===== config.mk =====
export PLATFORM = ihp-sg13g2
export DESIGN_NAME = core_rst_seq
export DESIGN_NICKNAME = d
export VERILOG_FILES = /design/src/rtl/core_rst_seq_pkg.sv /design/src/rtl/core_rst_seq_sync.sv /design/src/rtl/core_rst_seq.sv
export SDC_FILE = /design/constraint.sdc
export NUM_CORES = 1
export LEC_CHECK = 0
export BUFFER_PORTS_ARGS = -buffer_cell sg13g2_buf_1
export CAP_MARGIN = 0
export CORE_UTILIZATION = 40
export DETAILED_ROUTE_END_ITERATION = 10
export PLACE_DENSITY_LB_ADDON = 0.1
export SLEW_MARGIN = 20
export SYNTH_ARGS = -nofsm -noshare
export SYNTH_HDL_FRONTEND = slang
export SYNTH_HIERARCHICAL = 1
export SYNTH_SLANG_ARGS = --single-unit

===== constraint.sdc =====
create_clock -name pclk -period 1.2 [get_ports pclk]
set_input_delay 0.06 -clock pclk [delete_from_list [all_inputs] [get_ports pclk]]
set_output_delay 0.06 -clock pclk [all_outputs]
set_load 0.05 [all_outputs]

===== src/rtl/core_rst_seq_pkg.sv =====
// Shared types for the staged bus/core reset sequencer.
// Optional input synchronisers are enabled by CORE_RST_SEQ_SYNC_EN.
package core_rst_seq_pkg;

    typedef enum logic [2:0] {
        ASSERT,
        HOLD_SW,
        BUS_REL,
        RUN,
        QUIESCE
    } state_e;

    typedef enum logic [1:0] {
        CAUSE_POR = 2'd0,
        CAUSE_SW  = 2'd1,
        CAUSE_WDT = 2'd2
    } rst_cause_e;

    // Only the settled states report idle to software
    function automatic logic is_busy(input state_e s);
        return !(s == RUN || s == HOLD_SW);
    endfunction

endpackage


===== src/rtl/core_rst_seq_sync.sv =====
// Single-bit two-flop synchroniser with a configurable reset value.
// Used only when CORE_RST_SEQ_SYNC_EN is defined.
module sync_2ff #(
    parameter logic RST_VAL = 1'b0
) (
    input  logic clk_i,
    input  logic rst_ni,
    input  logic d_i,
    output logic q_o
);

    logic meta_q;
    logic sync_q;

    always_ff @(posedge clk_i or negedge rst_ni) begin
        if (!rst_ni) begin
            meta_q <= RST_VAL;
            sync_q <= RST_VAL;
        end else begin
            meta_q <= d_i;
            sync_q <= meta_q;
        end
    end

    assign q_o = sync_q;

endmodule


===== src/rtl/core_rst_seq.sv =====
// Staged reset sequencer: quiesce, hold, release bus, then release core.
// Define CORE_RST_SEQ_SYNC_EN to synchronise sw_rstn/wdt_rst/core_idle.
module core_rst_seq
    import core_rst_seq_pkg::*;
#(
    parameter int HOLD_CYC = 16,
    parameter int GAP_CYC  = 8,
    parameter int QTMO_CYC = 64,
    parameter int CNT_W    = 8
) (
    input  logic       pclk,
    input  logic       presetn,
    input  logic       sw_rstn,
    input  logic       wdt_rst,
    input  logic       core_idle,
    output logic       quiesce_req,
    output logic       bus_rstn,
    output logic       core_rstn_o,
    output logic       rst_busy,
    output logic [1:0] rst_cause
);

    localparam logic [CNT_W-1:0] HOLD_LD = CNT_W'(HOLD_CYC - 1);
    localparam logic [CNT_W-1:0] GAP_LD  = CNT_W'(GAP_CYC - 1);
    localparam logic [CNT_W-1:0] QTMO_LD = CNT_W'(QTMO_CYC - 1);

    logic sw_v;
    logic wdt_v;
    logic idle_v;

`ifdef CORE_RST_SEQ_SYNC_EN
    logic sw_s;
    logic wdt_s;
    logic idle_s;
    logic wdt_prev_q;

    sync_2ff #(.RST_VAL(1'b0)) u_sync_sw (
        .clk_i  (pclk),
        .rst_ni (presetn),
        .d_i    (sw_rstn),
        .q_o    (sw_s)
    );

    sync_2ff #(.RST_VAL(1'b0)) u_sync_wdt (
        .clk_i  (pclk),
        .rst_ni (presetn),
        .d_i    (wdt_rst),
        .q_o    (wdt_s)
    );

    sync_2ff #(.RST_VAL(1'b0)) u_sync_idle (
        .clk_i  (pclk),
        .rst_ni (presetn),
        .d_i    (core_idle),
        .q_o    (idle_s)
    );

    // Watchdog arrives as a level here; act once on its rising edge
    always_ff @(posedge pclk or negedge presetn) begin
        if (!presetn) begin
            wdt_prev_q <= 1'b0;
        end else begin
            wdt_prev_q <= wdt_s;
        end
    end

    assign sw_v   = sw_s;
    assign wdt_v  = wdt_s & ~wdt_prev_q;
    assign idle_v = idle_s;
`else
    assign sw_v   = sw_rstn;
    assign wdt_v  = wdt_rst;
    assign idle_v = core_idle;
`endif

    state_e           state_q, state_d;
    logic [CNT_W-1:0] cnt_q, cnt_d;
    rst_cause_e       cause_q, cause_d;
    logic             bus_q, bus_d;
    logic             core_q, core_d;
    logic             quiesce_q, quiesce_d;
    logic             busy_q, busy_d;
    logic             cnt_zero;

    assign cnt_zero = (cnt_q == '0);

    always_comb begin
        state_d = state_q;
        cause_d = cause_q;
        cnt_d   = cnt_zero ? cnt_q : cnt_q - 1'b1;

        unique case (state_q)
            ASSERT: begin
                if (wdt_v) begin
                    cnt_d   = HOLD_LD;
                    cause_d = CAUSE_WDT;
                end else if (cnt_zero) begin
                    if (!sw_v) begin
                        state_d = HOLD_SW;
                    end else begin
                        state_d = BUS_REL;
                        cnt_d   = GAP_LD;
                    end
                end
            end
            HOLD_SW: begin
                if (wdt_v) begin
                    state_d = ASSERT;
                    cnt_d   = HOLD_LD;
                    cause_d = CAUSE_WDT;
                end else if (sw_v) begin
                    state_d = BUS_REL;
                    cnt_d   = GAP_LD;
                end
            end
            BUS_REL: begin
                // Core has not run yet, so no quiesce on abort
                if (wdt_v) begin
                    state_d = ASSERT;
                    cnt_d   = HOLD_LD;
                    cause_d = CAUSE_WDT;
                end else if (!sw_v) begin
                    state_d = ASSERT;
                    cnt_d   = HOLD_LD;
                    cause_d = CAUSE_SW;
                end else if (cnt_zero) begin
                    state_d = RUN;
                end
            end
            RUN: begin
                if (wdt_v) begin
                    state_d = ASSERT;
                    cnt_d   = HOLD_LD;
                    cause_d = CAUSE_WDT;
                end else if (!sw_v) begin
                    state_d = QUIESCE;
                    cnt_d   = QTMO_LD;
                    cause_d = CAUSE_SW;
                end
            end
            QUIESCE: begin
                if (wdt_v) begin
                    state_d = ASSERT;
                    cnt_d   = HOLD_LD;
                    cause_d = CAUSE_WDT;
                end else if (idle_v || cnt_zero) begin
                    state_d = ASSERT;
                    cnt_d   = HOLD_LD;
                end
            end
            default: begin
                state_d = ASSERT;
                cnt_d   = HOLD_LD;
            end
        endcase
    end

    // Outputs are decoded from the next state so they leave as flops
    always_comb begin
        bus_d     = (state_d == BUS_REL) || (state_d == RUN);
        core_d    = (state_d == RUN);
        quiesce_d = (state_d == QUIESCE);
        busy_d    = is_busy(state_d);
    end

    always_ff @(posedge pclk or negedge presetn) begin
        if (!presetn) begin
            state_q   <= ASSERT;
            cnt_q     <= HOLD_LD;
            cause_q   <= CAUSE_POR;
            bus_q     <= 1'b0;
            core_q    <= 1'b0;
            quiesce_q <= 1'b0;
            busy_q    <= 1'b1;
        end else begin
            state_q   <= state_d;
            cnt_q     <= cnt_d;
            cause_q   <= cause_d;
            bus_q     <= bus_d;
            core_q    <= core_d;
            quiesce_q <= quiesce_d;
            busy_q    <= busy_d;
        end
    end

    assign bus_rstn    = bus_q;
    assign core_rstn_o = core_q;
    assign quiesce_req = quiesce_q;
    assign rst_busy    = busy_q;
    assign rst_cause   = cause_q;

endmodule


===== ihp-sg13g2_excerpts/config.mk =====
# Excerpt of ihp-sg13g2/config.mk
# The design's config.mk overrides what is set with ?=.
export DONT_USE_CELLS += \
sg13g2_lgcp_1 \
sg13g2_sighold \
sg13g2_slgcp_1 \
sg13g2_dfrbp_2
export CORE_MARGIN ?= 17.5
export PLACE_DENSITY ?= 0.65
export MIN_ROUTING_LAYER    ?= Metal2
export MAX_ROUTING_LAYER    ?= Metal5

===== ihp-sg13g2_excerpts/tech.lef =====
# Excerpt of ihp-sg13g2/lef/sg13g2_tech.lef
LAYER Metal2
  TYPE ROUTING ;
  DIRECTION VERTICAL ;
  PITCH 0.48 ;
  WIDTH 0.20 ;
END Metal2
LAYER Metal3
  TYPE ROUTING ;
  DIRECTION HORIZONTAL ;
  PITCH 0.42 ;
  WIDTH 0.20 ;
END Metal3
LAYER Metal4
  TYPE ROUTING ;
  DIRECTION VERTICAL ;
  PITCH 0.48 ;
  WIDTH 0.20 ;
END Metal4
LAYER Metal5
  TYPE ROUTING ;
  DIRECTION HORIZONTAL ;
  PITCH 0.42 ;
  WIDTH 0.20 ;
END Metal5
# Excerpt of ihp-sg13g2/lef/sg13g2_stdcell.lef
SITE CoreSite
  CLASS CORE ;
  SIZE 0.48 BY 3.78 ;
END CoreSite

===== ihp-sg13g2_excerpts/setRC.tcl =====
# Excerpt of ihp-sg13g2/setRC.tcl
# Resistance in kohm and capacitance in pF, per um of wire. Final timing uses extracted values instead.
set_layer_rc -layer Metal2 -resistance 2.53519E-03 -capacitance 1.69121E-04
set_layer_rc -layer Metal3 -resistance 1.54329E-03 -capacitance 1.82832E-04
set_layer_rc -layer Metal4 -resistance 6.31424E-04 -capacitance 1.66454E-04
set_layer_rc -layer Metal5 -resistance 6.84051E-04 -capacitance 8.57431E-05
set_wire_rc -signal -resistance 2.07259E-03 -capacitance 1.73072E-04
set_wire_rc -clock -resistance 2.48603E-03 -capacitance 1.44812E-04

===== ihp-sg13g2_excerpts/cells.lib =====
/* Parts of the Liberty data used for synthesis and timing (excerpt, values as in the source). It
   holds, for a selection of cell families, the type with the most instances after synthesis (run
   1). It also covers part of the worst setup path after synthesis (run 1). Some of that path's arcs
   have their delay table, with only the index points near the path's slews and loads. Of an arc's
   conditions, only those that set its delay on the path are kept. Further tables are examples, with
   their first few index points only. Everything else is left out. */
/* ihp-sg13g2/lib/sg13g2_stdcell_typ_1p20V_25C.lib */
library (sg13g2_stdcell_typ_1p20V_25C) {
  delay_model : table_lookup;
  capacitive_load_unit (1,pf);
  leakage_power_unit : "1pW";
  time_unit : "1ns";
  voltage_unit : "1V";
  nom_temperature : 25;
  nom_voltage : 1.2;
  operating_conditions (sg13g2_stdcell_typ_1p20V_25C) {
    process : 1;
    temperature : 25;
    voltage : 1.2;
  }
  lu_table_template (TIMING_DELAY_7x7ds1) {
    variable_1 : input_net_transition;
    variable_2 : total_output_net_capacitance;
  }
  power_lut_template (passive_POWER_7x1ds1) {
    variable_1 : input_transition_time;
  }
  cell (sg13g2_a221oi_1) {
    area : 14.5152;
    cell_leakage_power : 157.856;
    pin (Y) {
      direction : "output";
      function : "!((A1*A2)+(B1*B2)+C1)";
      max_capacitance : 0.3;
      timing () {
        related_pin : "B2";
        timing_sense : negative_unate;
        timing_type : combinational;
        when : "(A1 * !A2 * B1 * !C1)";
        cell_rise (TIMING_DELAY_7x7ds1) {
          index_1 ("0.0186, 0.0966, 0.174");
          index_2 ("0.001, 0.0234, 0.039");
          values ( \
            "0.107336, 0.3069, 0.444153", \
            "0.136267, 0.33759, 0.475176", \
            "0.157489, 0.364341, 0.502094" \
          );
        }
      }
    }
    pin (A1) {
      direction : "input";
      capacitance : 0.00296655;
      rise_capacitance : 0.00294125;
      fall_capacitance : 0.00299185;
    }
    pin (A2) {
      direction : "input";
      capacitance : 0.00300247;
      rise_capacitance : 0.00305076;
      fall_capacitance : 0.00295419;
    }
    pin (B1) {
      direction : "input";
      capacitance : 0.00292453;
      rise_capacitance : 0.00291621;
      fall_capacitance : 0.00293285;
    }
    pin (B2) {
      direction : "input";
      capacitance : 0.00302059;
      rise_capacitance : 0.00308525;
      fall_capacitance : 0.00295594;
    }
    pin (C1) {
      direction : "input";
      capacitance : 0.0028559;
      rise_capacitance : 0.00293337;
      fall_capacitance : 0.00277843;
    }
  }
  cell (sg13g2_and3_1) {
    area : 12.7008;
    pin (X) {
      direction : "output";
      function : "(A*B*C)";
      max_capacitance : 0.3;
      timing () {
        related_pin : "C";
        timing_sense : positive_unate;
        timing_type : combinational;
        cell_fall (TIMING_DELAY_7x7ds1) {
          index_1 ("0.0186, 0.0966, 0.174");
          index_2 ("0.001, 0.0234, 0.039");
          values ( \
            "0.0691248, 0.127808, 0.163167", \
            "0.107598, 0.167, 0.202496", \
            "0.133672, 0.194448, 0.230026" \
          );
        }
      }
    }
    pin (A) {
      direction : "input";
      capacitance : 0.00253572;
      rise_capacitance : 0.0025286;
      fall_capacitance : 0.00254283;
    }
    pin (B) {
      direction : "input";
      capacitance : 0.00251441;
      rise_capacitance : 0.00255653;
      fall_capacitance : 0.00247229;
    }
    pin (C) {
      direction : "input";
      capacitance : 0.00252248;
      rise_capacitance : 0.00257661;
      fall_capacitance : 0.00246835;
    }
  }
  cell (sg13g2_dfrbpq_1) {
    area : 48.9888;
    cell_leakage_power : 510.516;
    pin (Q) {
      direction : "output";
      function : "IQ";
      max_capacitance : 0.3;
      timing () {
        related_pin : "CLK";
        timing_sense : non_unate;
        timing_type : rising_edge;
        cell_rise (TIMING_DELAY_7x7ds1) {
          index_1 ("0.0186, 0.0966");
          index_2 ("0.0648, 0.108");
          values ( \
            "0.336742, 0.456284", \
            "0.374646, 0.494267" \
          );
        }
      }
    }
    pin (CLK) {
      direction : "input";
      capacitance : 0.00276968;
      rise_capacitance : 0.00296935;
      fall_capacitance : 0.00253673;
      internal_power () {
        rise_power (passive_POWER_7x1ds1) {
          index_1 ("0.0186, 0.0966");
          values ( \
            "0.0110468, 0.0106605" \
          );
        }
      }
    }
    pin (D) {
      direction : "input";
      capacitance : 0.00141962;
      rise_capacitance : 0.00140953;
      fall_capacitance : 0.00142972;
    }
    pin (RESET_B) {
      direction : "input";
      capacitance : 0.00508666;
      rise_capacitance : 0.00509659;
      fall_capacitance : 0.00507838;
    }
    ff (IQ,IQN) {
      clear : "RESET_B'";
      clocked_on : "CLK";
      next_state : "D";
    }
  }
  cell (sg13g2_nand2b_1) {
    area : 9.072;
    cell_leakage_power : 128.618;
    pin (Y) {
      direction : "output";
      function : "!(!A_N*B)";
      max_capacitance : 0.3;
      timing () {
        related_pin : "B";
        timing_sense : negative_unate;
        timing_type : combinational;
        cell_fall (TIMING_DELAY_7x7ds1) {
          index_1 ("0.0186, 0.0966, 0.174");
          index_2 ("0.001, 0.0234, 0.039");
          values ( \
            "0.0378554, 0.132506, 0.196462", \
            "0.0611691, 0.167966, 0.232847", \
            "0.0754259, 0.198831, 0.266945" \
          );
        }
      }
    }
    pin (A_N) {
      direction : "input";
      capacitance : 0.00224218;
      rise_capacitance : 0.0022721;
      fall_capacitance : 0.00221226;
    }
    pin (B) {
      direction : "input";
      capacitance : 0.00302537;
      rise_capacitance : 0.00314371;
      fall_capacitance : 0.00290704;
    }
  }
  cell (sg13g2_o21ai_1) {
    area : 9.072;
    cell_leakage_power : 126.64;
    pin (Y) {
      direction : "output";
      function : "!((A1+A2)*B1)";
      max_capacitance : 0.3;
    }
    pin (A1) {
      direction : "input";
      capacitance : 0.00337155;
      rise_capacitance : 0.00346418;
      fall_capacitance : 0.00327892;
    }
    pin (A2) {
      direction : "input";
      capacitance : 0.0033406;
      rise_capacitance : 0.00352754;
      fall_capacitance : 0.00315366;
    }
    pin (B1) {
      direction : "input";
      capacitance : 0.00320963;
      rise_capacitance : 0.00329962;
      fall_capacitance : 0.00311964;
    }
  }
}

# After elaboration in Yosys (flattened, before gate mapping)
# Cells that the tools add are included.
[word_totals]
ff_bits = 17
in_bits = 5
out_inout_bits = 6
elab_cells = 57
[classes]
addsub = 1
n_eq_ne = 10
mux = 29
reduce_logical = 10
[op_table]
columns = ["op", "n"]
rows = [
  ["$mux W8", 11],
  ["$pmux W8 S5", 1],
  ["$mux W3", 11],
  ["$pmux W3 S5", 1],
  ["$eq A3 B2 Y1 const B", 4],
  ["$logic_not A8 Y1", 1],
  ["$mux W2", 4],
  ["$sub A8 B1 Y8 const B", 1],
  ["$eq A3 B1 Y1 const B", 2],
  ["$eq A3 B3 Y1 const B", 2],
  ["$pmux W2 S2", 1],
  ["$logic_not A3 Y1", 1],
  ["$logic_or A1 B1 Y1", 3],
  ["$ne A3 B2 Y1 const B", 1],
  ["$reduce_and A3 Y1", 1],
  ["$reduce_or A3 Y1", 1],
  ["$ne A2 B1 Y1 const B", 1],
  ["$reduce_bool A2 Y1", 1],
  ["$reduce_or A2 Y1", 1],
  ["$logic_not A1 Y1", 1],
]

# Logic depth before layout (Yosys ltp)
# Gate-level depths: netlist (run 1).
[logic_depth]
ltp_word = 8
mapped_depth = 5
mapped_depth_nobuf = 4

# Least setup slack after synthesis (run 1)
# Ideal clock, no wire load.
[synth_timing]
path_kind = "register to register"
startpoint = "reg state_q[1]"
endpoint = "reg cnt_q[1]"
setup_ps = 138
arrival_ps = 884
t_required_ps = 1062
slack_ps = 178
path_stages_with_launch = 6
path_buffers = 1
synth_period_minus_slack_ps = 1022
cell_sequence = "dfrbpq_1 -> buf_8 -> nand2b_1 -> and3_1 -> a221oi_1 -> a221oi_1"
[synth_via]
elab_chain_len = 2
word_cells_on_any_way = 6
cone_classes = "eq/ne (4); mux (1); reduce/logical (1)"
[synth_lines]
columns = ["element", "line_no", "rtl"]
rows = [
  ["from (decl)", "core_rst_seq.sv:76", "state_e state_q, state_d;"],
  ["from (signal assigned)", "core_rst_seq.sv:176", "state_q <= state_d;"],
  ["$eq A3 B3 Y1, or another cell as far along", "core_rst_seq.sv:92", "unique case (state_q)"],
  ["$pmux W8 S5 (*)", "core_rst_seq.sv:92", ""],
  ["to (signal assigned)", "core_rst_seq.sv:177", "cnt_q <= cnt_d;"],
  ["to (decl)", "core_rst_seq.sv:77", "logic [CNT_W-1:0] cnt_q, cnt_d;"],
]
# Every way passes the cells marked *; elsewhere a longest branch is shown, timed or not.
# A chain may end at the register's enable or synchronous reset.

# Worst setup path after layout (run 1)
[layout_timing]
startpoint = "reg state_q[1]"
endpoint = "reg cnt_q[4]"
[layout_via]
elab_chain_len = 2
word_cells_on_any_way = 6
cone_classes = "eq/ne (4); mux (1); reduce/logical (1)"
[layout_lines]
columns = ["element", "line_no"]
rows = [
  ["$eq A3 B3 Y1, or another cell as far along", "core_rst_seq.sv:92"],
  ["$pmux W8 S5 (*)", "core_rst_seq.sv:92"],
  ["net cnt_d[4]", "core_rst_seq.sv:77"],
]
# Mark *: on every way through the listed nets, which the timed path passes. The rest lies on a longest branch.

# Cells and area after synthesis (run 1), for the excerpt's cell types
[synth_cells_by_type]
columns = ["lib_cell", "n", "area_um2"]
rows = [
  ["dfrbpq_1", 15, 734.8],
  ["o21ai_1", 8, 72.6],
  ["a221oi_1", 7, 101.6],
  ["nand2b_1", 7, 63.5],
  ["and3_1", 1, 12.7],
  ["types not in the excerpt (25)", 65, 674.8],
  ["all cells", 103, 1660.0],
]

# Slew, load and delay along the worst setup path after synthesis (run 1)
# Ideal clock, no wire load.
[synth_path_start]
path_kind = "register to register"
launch_clk_at_ns = 0.0000
[synth_arcs]
columns = ["lib_cell", "pins", "edges", "in_slew_ns", "output_load_pF", "cell_delay_ns"]
rows = [
  ["dfrbpq_1", "CLK->Q", "rise->rise", 0.0000, 0.0664, 0.3321],
  ["buf_8", "A->X", "rise->rise", 0.2755, 0.0322, 0.1547],
  ["nand2b_1", "B->Y", "rise->fall", 0.0409, 0.0054, 0.0637],
  ["and3_1", "C->X", "fall->fall", 0.0476, 0.0030, 0.0886],
  ["a221oi_1", "B2->Y", "fall->rise", 0.0236, 0.0088, 0.1787],
  ["a221oi_1", "C1->Y", "rise->fall", 0.1781, 0.0014, 0.0662],
]
[synth_capture]
arrival_ns = 0.8840
t_required_ns = 1.0624
slack_ns = 0.1784

==> results of run 1 <==
## through the flow
stage / power, uW / utilization [%] / setup slack, ns / std cells
2_1_floorplan: 719 / - / 0.178 / 103
6_report: 919 / 45.6 / 0.151 / 122
3_3_place_gp: 736 / 44.3 / 0.155 / 116
4_1_cts: 923 / 45.6 / 0.103 / 122
3_5_place_dp: 736 / 44.3 / 0.113 / 116
5_1_grt: 952 / 45.6 / 0.0344 / 122
## path summary, 6_finish.rpt
path	startpoint	to	slack, ns	cells after the start
worst max-delay path	state_q[1]$_DFF_PN0_	cnt_q[4]$_DFF_PN0_	0.15	5
worst min-delay path	core_idle	cnt_q[3]$_DFF_PN1_	0.13	4
worst max register to register	state_q[1]$_DFF_PN0_	cnt_q[4]$_DFF_PN0_	0.15	5
worst min register to register	rst_cause[1]$_DFFE_PN0P_	rst_cause[1]$_DFFE_PN0P_	0.32	2
max in group asynchronous	presetn	cnt_q[2]$_DFF_PN1_	0.77	2
min in group asynchronous	presetn	cnt_q[7]$_DFF_PN0_	0.22	1
## sequential cells by signal, indices dropped and copies added, names as in the netlist
register / count
cnt_q: 8
state_q: 3
rst_busy: 1
rst_cause: 2
core_rstn_o: 1
## layer usage
| metal | global-route usage, % | share of wire (%) | vias up |
|---|---|---|---|
| Metal2 | 12.1 | 53 | 373 |
| Metal3 | 7.48 | 46 | 8 |
| Metal5 | 0 | 0 | - |
| Metal1 | - | - | 423 |
| Metal4 | 0 | 1.3 | 0 |
## worst min-delay path: stages
cell      delay (ns)
buf_1           0.07
nor3_2          0.05
nand2_1         0.04
a221oi_1        0.05
## power by group
part / internal [uW] / total, uW / switching [uW]
registers: 678 / 685 / 6.32
logic: 16.6 / 42.2 / 25.5
clock network: 84.6 / 192 / 107
total: 780 / 919 / 139
## Yosys cell counts, types with 2 or more instances
cell type / number
nor4_1: 3
nand2b_1: 7
buf_8: 3
dfrbpq_1: 15
a221oi_1: 7
nor3_1: 3
nand3b_1: 2
or2_1: 3
a22oi_1: 4
inv_1: 5
nand3_1: 4
nor2b_1: 5
nor2_1: 5
a21oi_1: 6
nand2_1: 7
a21o_1: 2
nor3_2: 2
o21ai_1: 8
## cells by family after synthesis
family / count (synthesis)
and+or+nand+nor: 50
AOI/OAI and AO/OA: 27
DFF: 15
buffers and inverters: 9
xor gates and xnor gates: 2
## cell type report
type	instances	area [um^2]
fillers	248	2100
multi-input cells	79	820
flip-flops and latches	15	735
repair buffers	17	129
clock buffers	5	45.4
inverters	5	27.2
clock inverters	1	5.44
==> metrics.txt, run 1 <==
Die Ht=99.4 um; critical path capture point type=flop; Metal3 WL post-DR=between 1 and 1.5 mm; pwr/cell area=roughly 520 nW/um^2; Synthesized Nets=approximately 110; Cell Area, Placed=around 1700 um^2; DR iter-0 viols=61; post-synthesis mux area share=0%; maxcap violations=0; Clock Tree Root=buf_2; endpoints failing setup=0; io pins=11; Avg Vias per Cell=between 6 and 7; measured slew at the worst slew-check pin=0.223 ns; NumNets Final=128; hold-fix buffers at CTS=0; status=finished, final reports clean; TritonCTS clock tree=done; antenna violations before repair=0; critical path cell sequence=buf_2 -> nand2b_1 -> or2_1 -> nor2b_1 -> a221oi_1; number of port buffers=10; Min Clock Period, post-route=about 1.0 ns; synthesis-to-finish area growth=6.12%; via count=804; Clock Latency Late Sink=0.18 ns; Worst setup SP type=flop; Reg clk slew, reported paths=roughly 0.050 ns; fin area=approximately 1800 um^2; Pleak=around 0.13 uW; VDD IR max=2.34 mV; final WL=between 2 and 3 mm; core box area=roughly 3900 um^2; antenna cell count=0; Hold WC Path Type=input port to flop; HPWL after DPL=~2.2 mm; syn_area_per_cell=approximately 16 um^2; Max Clock Freq=about 0.95 GHz; WP buf/inv=1; Fin Setup TNS=0 ns; pins over their fanout limit=0; most frequent cells in the layout=dfrbpq_1 (15), buf_1 (14), o21ai_1 (8), buf_2 (8); post-synth top area cell=dfrbpq_1; Final ANT Viol Nets=0; unrepaired setup endpoints after global routing=false; clock sink count=15; Data arrival, critical path=1.09 ns; largest net degree at the start of global routing=9; top cell type's share of synthesized area=about 44%; CP required=1.24 ns; xor and xnor area share after synthesis=around 1.7%; final hold slack=about 0.13 ns; fin crit share=a little under 90%; layout cell share with drive strength beyond 1=between 10 and 15%; cell family with the largest share of critical-path delay=simple AND/OR/NAND/NOR gates; commonest non-fill, non-tap cell in the layout=dfrbpq_1; vias in the first global route=846; main combinational cell family by area after synthesis=simple AND/OR/NAND/NOR gates; Post CTS Setup Buffer Count=0; WS Path Type=flop to flop; Fin. Hold Viols=0; placer's final routability congestion estimate=~0.47; # H-tree levels=2; Most used DFF post-synth=dfrbpq_1; Synth Instances=slightly above 100; Seq cells post-synth=15; # rows=16; Starting Density=a little over two fifths; Netlist cell types=30; synthesized area=1660 um^2; total gr overflow=0; CP Max Fanout=8; post-synthesis compound-gate area fraction=~18%; wire length on Metal2=between 1 and 1.5 mm; Simple-Gate Fraction of Synth Area=between 20 and 30%; first-pass GRT wire length=4.89 mm; synth warn=3; Taps Inserted=0; Crit path largest cell delay=around 0.25 ns; cts bufs inserted=5; gr usage total=around 4.8%; post-cts resize count=0; Clock Tree Buf Depth=2; die area=9890 um^2; WL Metal4=approximately 37 um; sequential-to-total area share from yosys stat=44.3%; Worst Skew=0.00245 ns; 1st-pass router iterations=4; CP max stage cell=dfrbpq_1; drc violations=0; main area contributors after synthesis=dfrbpq_1 (44%), a221oi_1 (6.1%), o21ai_1 (4.4%); Slew HR=about 91%; Slew Limit Fails=0; Avg WL per Cell=approximately 23 um; chip width=between 90 and 100 um
Note: power is estimated with default switching activity, not from simulation.
==> inputs of run 2 (changes only) <==
--- a/config.mk
+++ b/config.mk
@@ -7,6 +7,7 @@
 export LEC_CHECK = 0
 export BUFFER_PORTS_ARGS = -buffer_cell sg13g2_buf_1
 export CAP_MARGIN = 0
+export CORE_MARGIN = 20
 export CORE_UTILIZATION = 40
 export DETAILED_ROUTE_END_ITERATION = 10
 export PLACE_DENSITY_LB_ADDON = 0.1
==> constraint.sdc (replaced) <==
create_clock -name pclk -period 1.28 [get_ports pclk]
set_input_delay 0.064 -clock pclk [delete_from_list [all_inputs] [get_ports pclk]]
set_output_delay 0.064 -clock pclk [all_outputs]
set_load 0.05 [all_outputs]
==> metrics.txt, run 2 (synthesis gave the netlist of run 1 again) <==
1st-pass router iterations=4; cell family with the largest share of critical-path delay=simple AND/OR/NAND/NOR gates; status=finished, final reports clean; fin crit share=83.9%; # H-tree levels=2; Final ANT Viol Nets=0; antenna cell count=0; clock sink count=15; antenna violations before repair=0; drc violations=0; Slew HR=around 91%; Metal3 Usage GRT=under 10%; WP buf/inv=1; core box area=~3900 um^2; # rows=16; die area=between 10000 and 15000 um^2; io pins=11; Worst setup SP type=flop; synthesis-to-finish area growth=6.34%; critical path cell sequence=nand4_1 -> buf_1 -> nor2_2 -> nor2_1 -> nor4_1; DR iter-0 viols=~70; Worst Skew=between 0.004 and 0.005 ns; most frequent cells in the layout=buf_1 (17), dfrbpq_1 (15), o21ai_1 (8); WS Path Type=flop to flop; Pleak=between 0.1 and 0.15 uW; max reg flops=8; Clock Tree Root=buf_2; largest net degree at the start of global routing=9; NumNets Final=129; fillcell total=between 200 and 300; vias in the first global route=826; endpoints failing setup=0; Clock Tree Buf Depth=2; commonest non-fill, non-tap cell in the layout=buf_1; hold-fix buffers at CTS=0; area occupied by multi-input gates=around 820 um^2; pwr/cell area=491 nW/um^2; gr usage total=4.22%; maxcap violations=0; Die Ht=about 100 um; Clock Latency Late Sink=roughly 0.19 ns; Max Clock Freq=a little over 0.9 GHz; pins over their fanout limit=0; Fin. Hold Viols=0; CP required=between 1 and 1.5 ns; cts bufs inserted=5; Metal2 usage=approximately a tenth; HPWL after DPL=approximately 2.2 mm; Largest Register=cnt_q; Avg Vias per Cell=approximately 6.7; Avg WL per Cell=between 20 and 25 um; unrepaired setup endpoints after global routing=false; final WL=roughly 2.9 mm; Hold WC Path Type=input port to flop; Starting Density=a little over two fifths; CP Max Fanout=6; Slew Limit Fails=0; Metal4 layer usage reported by global route=0%; post-cts resize count=0; layout cell share with drive strength beyond 1=around a tenth; first-pass GRT wire length=between 4 and 5 mm; measured slew at the worst slew-check pin=between 0.2 and 0.25 ns; Data arrival, critical path=1.09 ns; Reg clk slew, reported paths=approximately 0.050 ns; final hold slack=around 0.11 ns; chip width=104 um; number of port buffers=10; Min Clock Period, post-route=about 1.1 ns; total gr overflow=0; via count=826; TritonCTS clock tree=done; VDD IR max=between 5 and 6 mV; GRT busiest layer=Metal2; Taps Inserted=0; sequential cell area=about 730 um^2; Post CTS Setup Buffer Count=0; Fin Setup TNS=0 ns; CP max stage cell=dfrbpq_1; Crit path largest cell delay=approximately 0.25 ns; placer's final routability congestion estimate=about 0.48; critical path capture point type=flop
-- run 2: changes by cell type in the layout (fill, tap and decap cells not counted) --
cell	change
buf_2	-2
buf_1	+3
-- run 2: report_power, final --
part | internal [uW] | total (uW) | switching, uW
Sequential | 636 | 641 | 5.85
Clock | 79.4 | 187 | 108
Combinational | 15.2 | 39.0 | 23.7
-- run 2: tightest hold or removal path: cells and delay by family --
family                 cells  cell delay [ns]
AND/OR/NAND/NOR            2             0.08
buffers and inverters      1             0.06
AO/OA/AOI/OAI              1             0.05
-- run 2: area by class of cell --
cell class              count  share of cell area, %
multi-input cells          79                   46.5
repair buffers             18                   7.50
clock buffers               5                   2.57
flip-flops and latches     15                   41.6
inverters                   5                   1.54
clock inverters             1                  0.308
-- run 2: metrics by stage --
step	total power (uW)	setup WS, ns	utilization (%)	cell area (um^2)	instances
finish	868	0.206	45.7	1770	123
CTS	874	0.219	45.7	1770	123
global route	902	0.0803	45.7	1770	123
floorplan	675	0.258	-	1660	103
global placement	690	0.282	44.4	1710	117
detailed placement	689	0.255	44.4	1710	117
-- run 2: per-layer routing --
metal	wire length, um	vias up
Metal5	0	-
Metal4	91	0
Metal3	1380	19
Metal2	1470	379
Metal1	-	428
-- run 2: path summary, 6_finish.rpt --
check / from / to / slack (ns) / cells after the start
max: cnt_q[0]$_DFF_PN1_ / rst_busy$_DFF_PN1_ / 0.21 / 5
min: core_idle / cnt_q[3]$_DFF_PN1_ / 0.11 / 4
max reg2reg: cnt_q[0]$_DFF_PN1_ / rst_busy$_DFF_PN1_ / 0.21 / 5
min reg2reg: rst_cause[1]$_DFFE_PN0P_ / rst_cause[1]$_DFFE_PN0P_ / 0.33 / 2
max in group asynchronous: presetn / cnt_q[5]$_DFF_PN0_ / 0.85 / 2
min in group asynchronous: presetn / rst_cause[0]$_DFFE_PN0P_ / 0.22 / 1
==> inputs of run 3 (changes only) <==
--- a/config.mk
+++ b/config.mk
@@ -5,6 +5,7 @@
 export SDC_FILE = /design/constraint.sdc
 export NUM_CORES = 1
 export LEC_CHECK = 0
+export ABC_AREA = 1
 export BUFFER_PORTS_ARGS = -buffer_cell sg13g2_buf_1
 export CAP_MARGIN = 0
 export CORE_MARGIN = 20
==> constraint.sdc (replaced) <==
create_clock -name pclk -period 1 [get_ports pclk]
set_input_delay 0.05 -clock pclk [delete_from_list [all_inputs] [get_ports pclk]]
set_output_delay 0.05 -clock pclk [all_outputs]
set_load 0.05 [all_outputs]
==> metrics.txt, run 3 <==
Slew Limit Fails=0; Pleak=~0.12 uW; Stages on worst setup path=8; Cell Area, Placed=~1800 um^2; antenna violations before repair=0; Clock Tree Root=buf_2; area occupied by multi-input gates=~850 um^2; cts bufs inserted=5; status=finished, violations left; Clock Latency Late Sink=roughly 0.19 ns; hold path start=sw_rstn; core box area=between 3000 and 4000 um^2; VDD IR max=around 5.2 mV; Reg2Reg Setup Slack=-0.06 ns; failing checks=negative setup slack; syn_area_per_cell=roughly 14 um^2; sequential cell area=between 700 and 800 um^2; Avg Vias per Cell=about 5.5; RR Endpoint=cnt_q[5]$_DFF_PN0_; Seq cells post-synth=15; worst r2r src=cnt_q[0]$_DFF_PN1_; Largest Register=cnt_q; via count=~860; critical path startpoint=cnt_q[0]$_DFF_PN1_; final WL=between 3 and 4 mm; 1st-pass router iterations=4; Reg clk slew, reported paths=about 0.05 ns; Avg WL per Cell=19.2 um; top cell type's share of synthesized area=~44%; fillcell total=241; Fin. Hold Viols=0; clock sink count=15; Max Clock Freq=0.940 GHz; Logic pwr share=around 11%; cell family with the largest share of critical-path delay=simple AND/OR/NAND/NOR gates; pins over their fanout limit=0; WP buf/inv=3; fin area=around 2000 um^2; P_sw=roughly 240 uW; worst r2r path cells=8; Final ANT Viol Nets=0; final cell count without fillers=~160; HPWL after DPL=2.39 mm; critical path capture point type=flop; # H-tree levels=2; CP Max Fanout=3; DR iter-0 viols=38; io pins=11; main area contributors after synthesis=dfrbpq_1 (44%), nor2_1 (9.2%), nand2_1 (8.3%); CP max stage cell=dfrbpq_2; Clock Tree Buf Depth=2; number of port buffers=10; pwr/cell area=approximately 640 nW/um^2; NumNets Final=~160; Starting Density=approximately 43%; WS Path Type=flop to flop; die area=10900 um^2; sequential group share of total power=roughly two thirds; synthesis-to-finish area growth=19.6%; synthesized area=approximately 1700 um^2; total gr overflow=0; Post-Place Cells=around 150; CP required=~1.1 ns; fin crit share=106%; Taps Inserted=0; first-pass GRT wire length=approximately 4.9 mm; most frequent cells in the layout=buf_1 (26), nor2_1 (19), inv_1 (17); post-synth top area cell=dfrbpq_1; most frequent cell after synthesis=nor2_1; # rows=16; chip width=between 100 and 150 um; largest net degree at the start of global routing=9; synth cell count leaders=nor2_1 (21), nand2_1 (19), inv_1 (16); Netlist cell types=24; dpl ws=-0.0427 ns; Die Ht=about 100 um; measured slew at the worst slew-check pin=around 0.22 ns; sequential-to-total area share from yosys stat=between 40% and 50%; Most used DFF post-synth=dfrbpq_1; internal cell power=roughly 1000 uW; drc violations=0; endpoints failing setup=10; Synth Instances=122; clock power share=around a fifth; critical path cell sequence=nand3_1 -> nor3_2 -> buf_1 -> buf_1 -> buf_1 -> xnor2_1 -> a21oi_1 -> a21oi_1; Worst setup SP type=flop; synth warn=3; placer's final routability congestion estimate=0.473; Crit path largest cell delay=0.19 ns; max reg flops=8; gr usage total=between 4 and 5%; Hold WC Path Type=input port to flop; Hold Path Stages=4; Worst Skew=around 0.0093 ns; vias in the first global route=around 890; Net Sw Frac=between 10% and 20%; Data arrival, critical path=about 1.1 ns; Final Core Density=between 50% and 60%; TritonCTS clock tree=done; Synthesized Nets=127; Min Clock Period, post-route=1.06 ns; Top cell by count, worst path=buf_1; Slew HR=91.2%; hold endpoint=cnt_q[4]$_DFF_PN0_; hold-fix buffers at CTS=0; unrepaired setup endpoints after global routing=true; layout cell share with drive strength beyond 1=roughly 25%; antenna cell count=0; setup ws final=-0.0643 ns; maxcap violations=0; commonest non-fill, non-tap cell in the layout=buf_1
-- run 3: cell count changes in the layout (fill, tap and decap cells not counted), sizes merged, moves of 4 or more --
| cell | change |
|---|---|
| nand2b | -5 |
| nand2 | +15 |
| or2 | -4 |
| a221oi | -7 |
| buf | +12 |
| o21ai | -6 |
| nor4 | -4 |
| a21oi | +9 |
| nor2b | -4 |
| nor2 | +18 |
| inv | +13 |
-- run 3: per-stage QoR --
step / power (uW) / hold WS, ns / TNS (ns)
after floorplan: 962 / 0.147 / -0.505
after global placement: 1010 / 0.282 / -0.0441
after detailed placement: 1010 / 0.282 / -0.111
after CTS: 1270 / 0.104 / -0.119
after global routing: 1310 / 0.110 / -1.49
final: 1260 / 0.110 / -0.374
-- run 3: cell type report --
type                       instances  area share [%]
sequential                        15            37.4
multi-input combinational         88            43.0
clock inverter                     1           0.275
timing repair buffer              29            11.3
clock buffer                       6            2.66
inverter                          18            5.32
-- run 3: worst min-delay path, stage by stage --
cell,delay [ns]
buf_1,0.08
nor2_1,0.06
a21oi_1,0.05
a21oi_1,0.03
-- run 3: how the worst max path moves through the flow --
stage,endpoint,slack [ns]
2_1_floorplan,cnt_q[1]$_DFF_PN1_,-0.07
3_3_place_gp,cnt_q[2]$_DFF_PN1_,-0.03
3_5_place_dp,cnt_q[2]$_DFF_PN1_,-0.04
4_1_cts,cnt_q[5]$_DFF_PN0_,-0.03
5_1_grt,cnt_q[5]$_DFF_PN0_,-0.14
6_report,cnt_q[5]$_DFF_PN0_,-0.06
-- run 3: power groups by stage --
stage	Sequential (uW)	Clock, uW	Combinational (uW)
after floorplan	888	0	73.9
after global placement	871	0	136
after detailed placement	871	0	136
after CTS	859	264	143
after global routing	859	287	161
final	859	256	144
-- run 3: what timing repair did --
action,in CTS,in global routing
resized for setup,8,5
cloned,0,0
setup buffers,3,1
pin swaps,3,3
endpoints found under the setup margin,6,13
-- run 3: kinds of logic after synthesis --
logic type             share of synthesized area [%]
flip-flops                                      44.5
AND/OR/NAND/NOR                                 33.2
XOR/XNOR                                        2.63
buffers and inverters                           7.24
AO/OA/AOI/OAI                                   12.5
-- run 3: routing by layer --
layer / track usage [%] / vias to the layer above / routed length [um]
Metal5: 0 / - / 0
Metal4: 0 / 0 / 73
Metal3: 6.26 / 10 / 1250
Metal2: 11.2 / 376 / 1690
Metal1: - / 470 / -
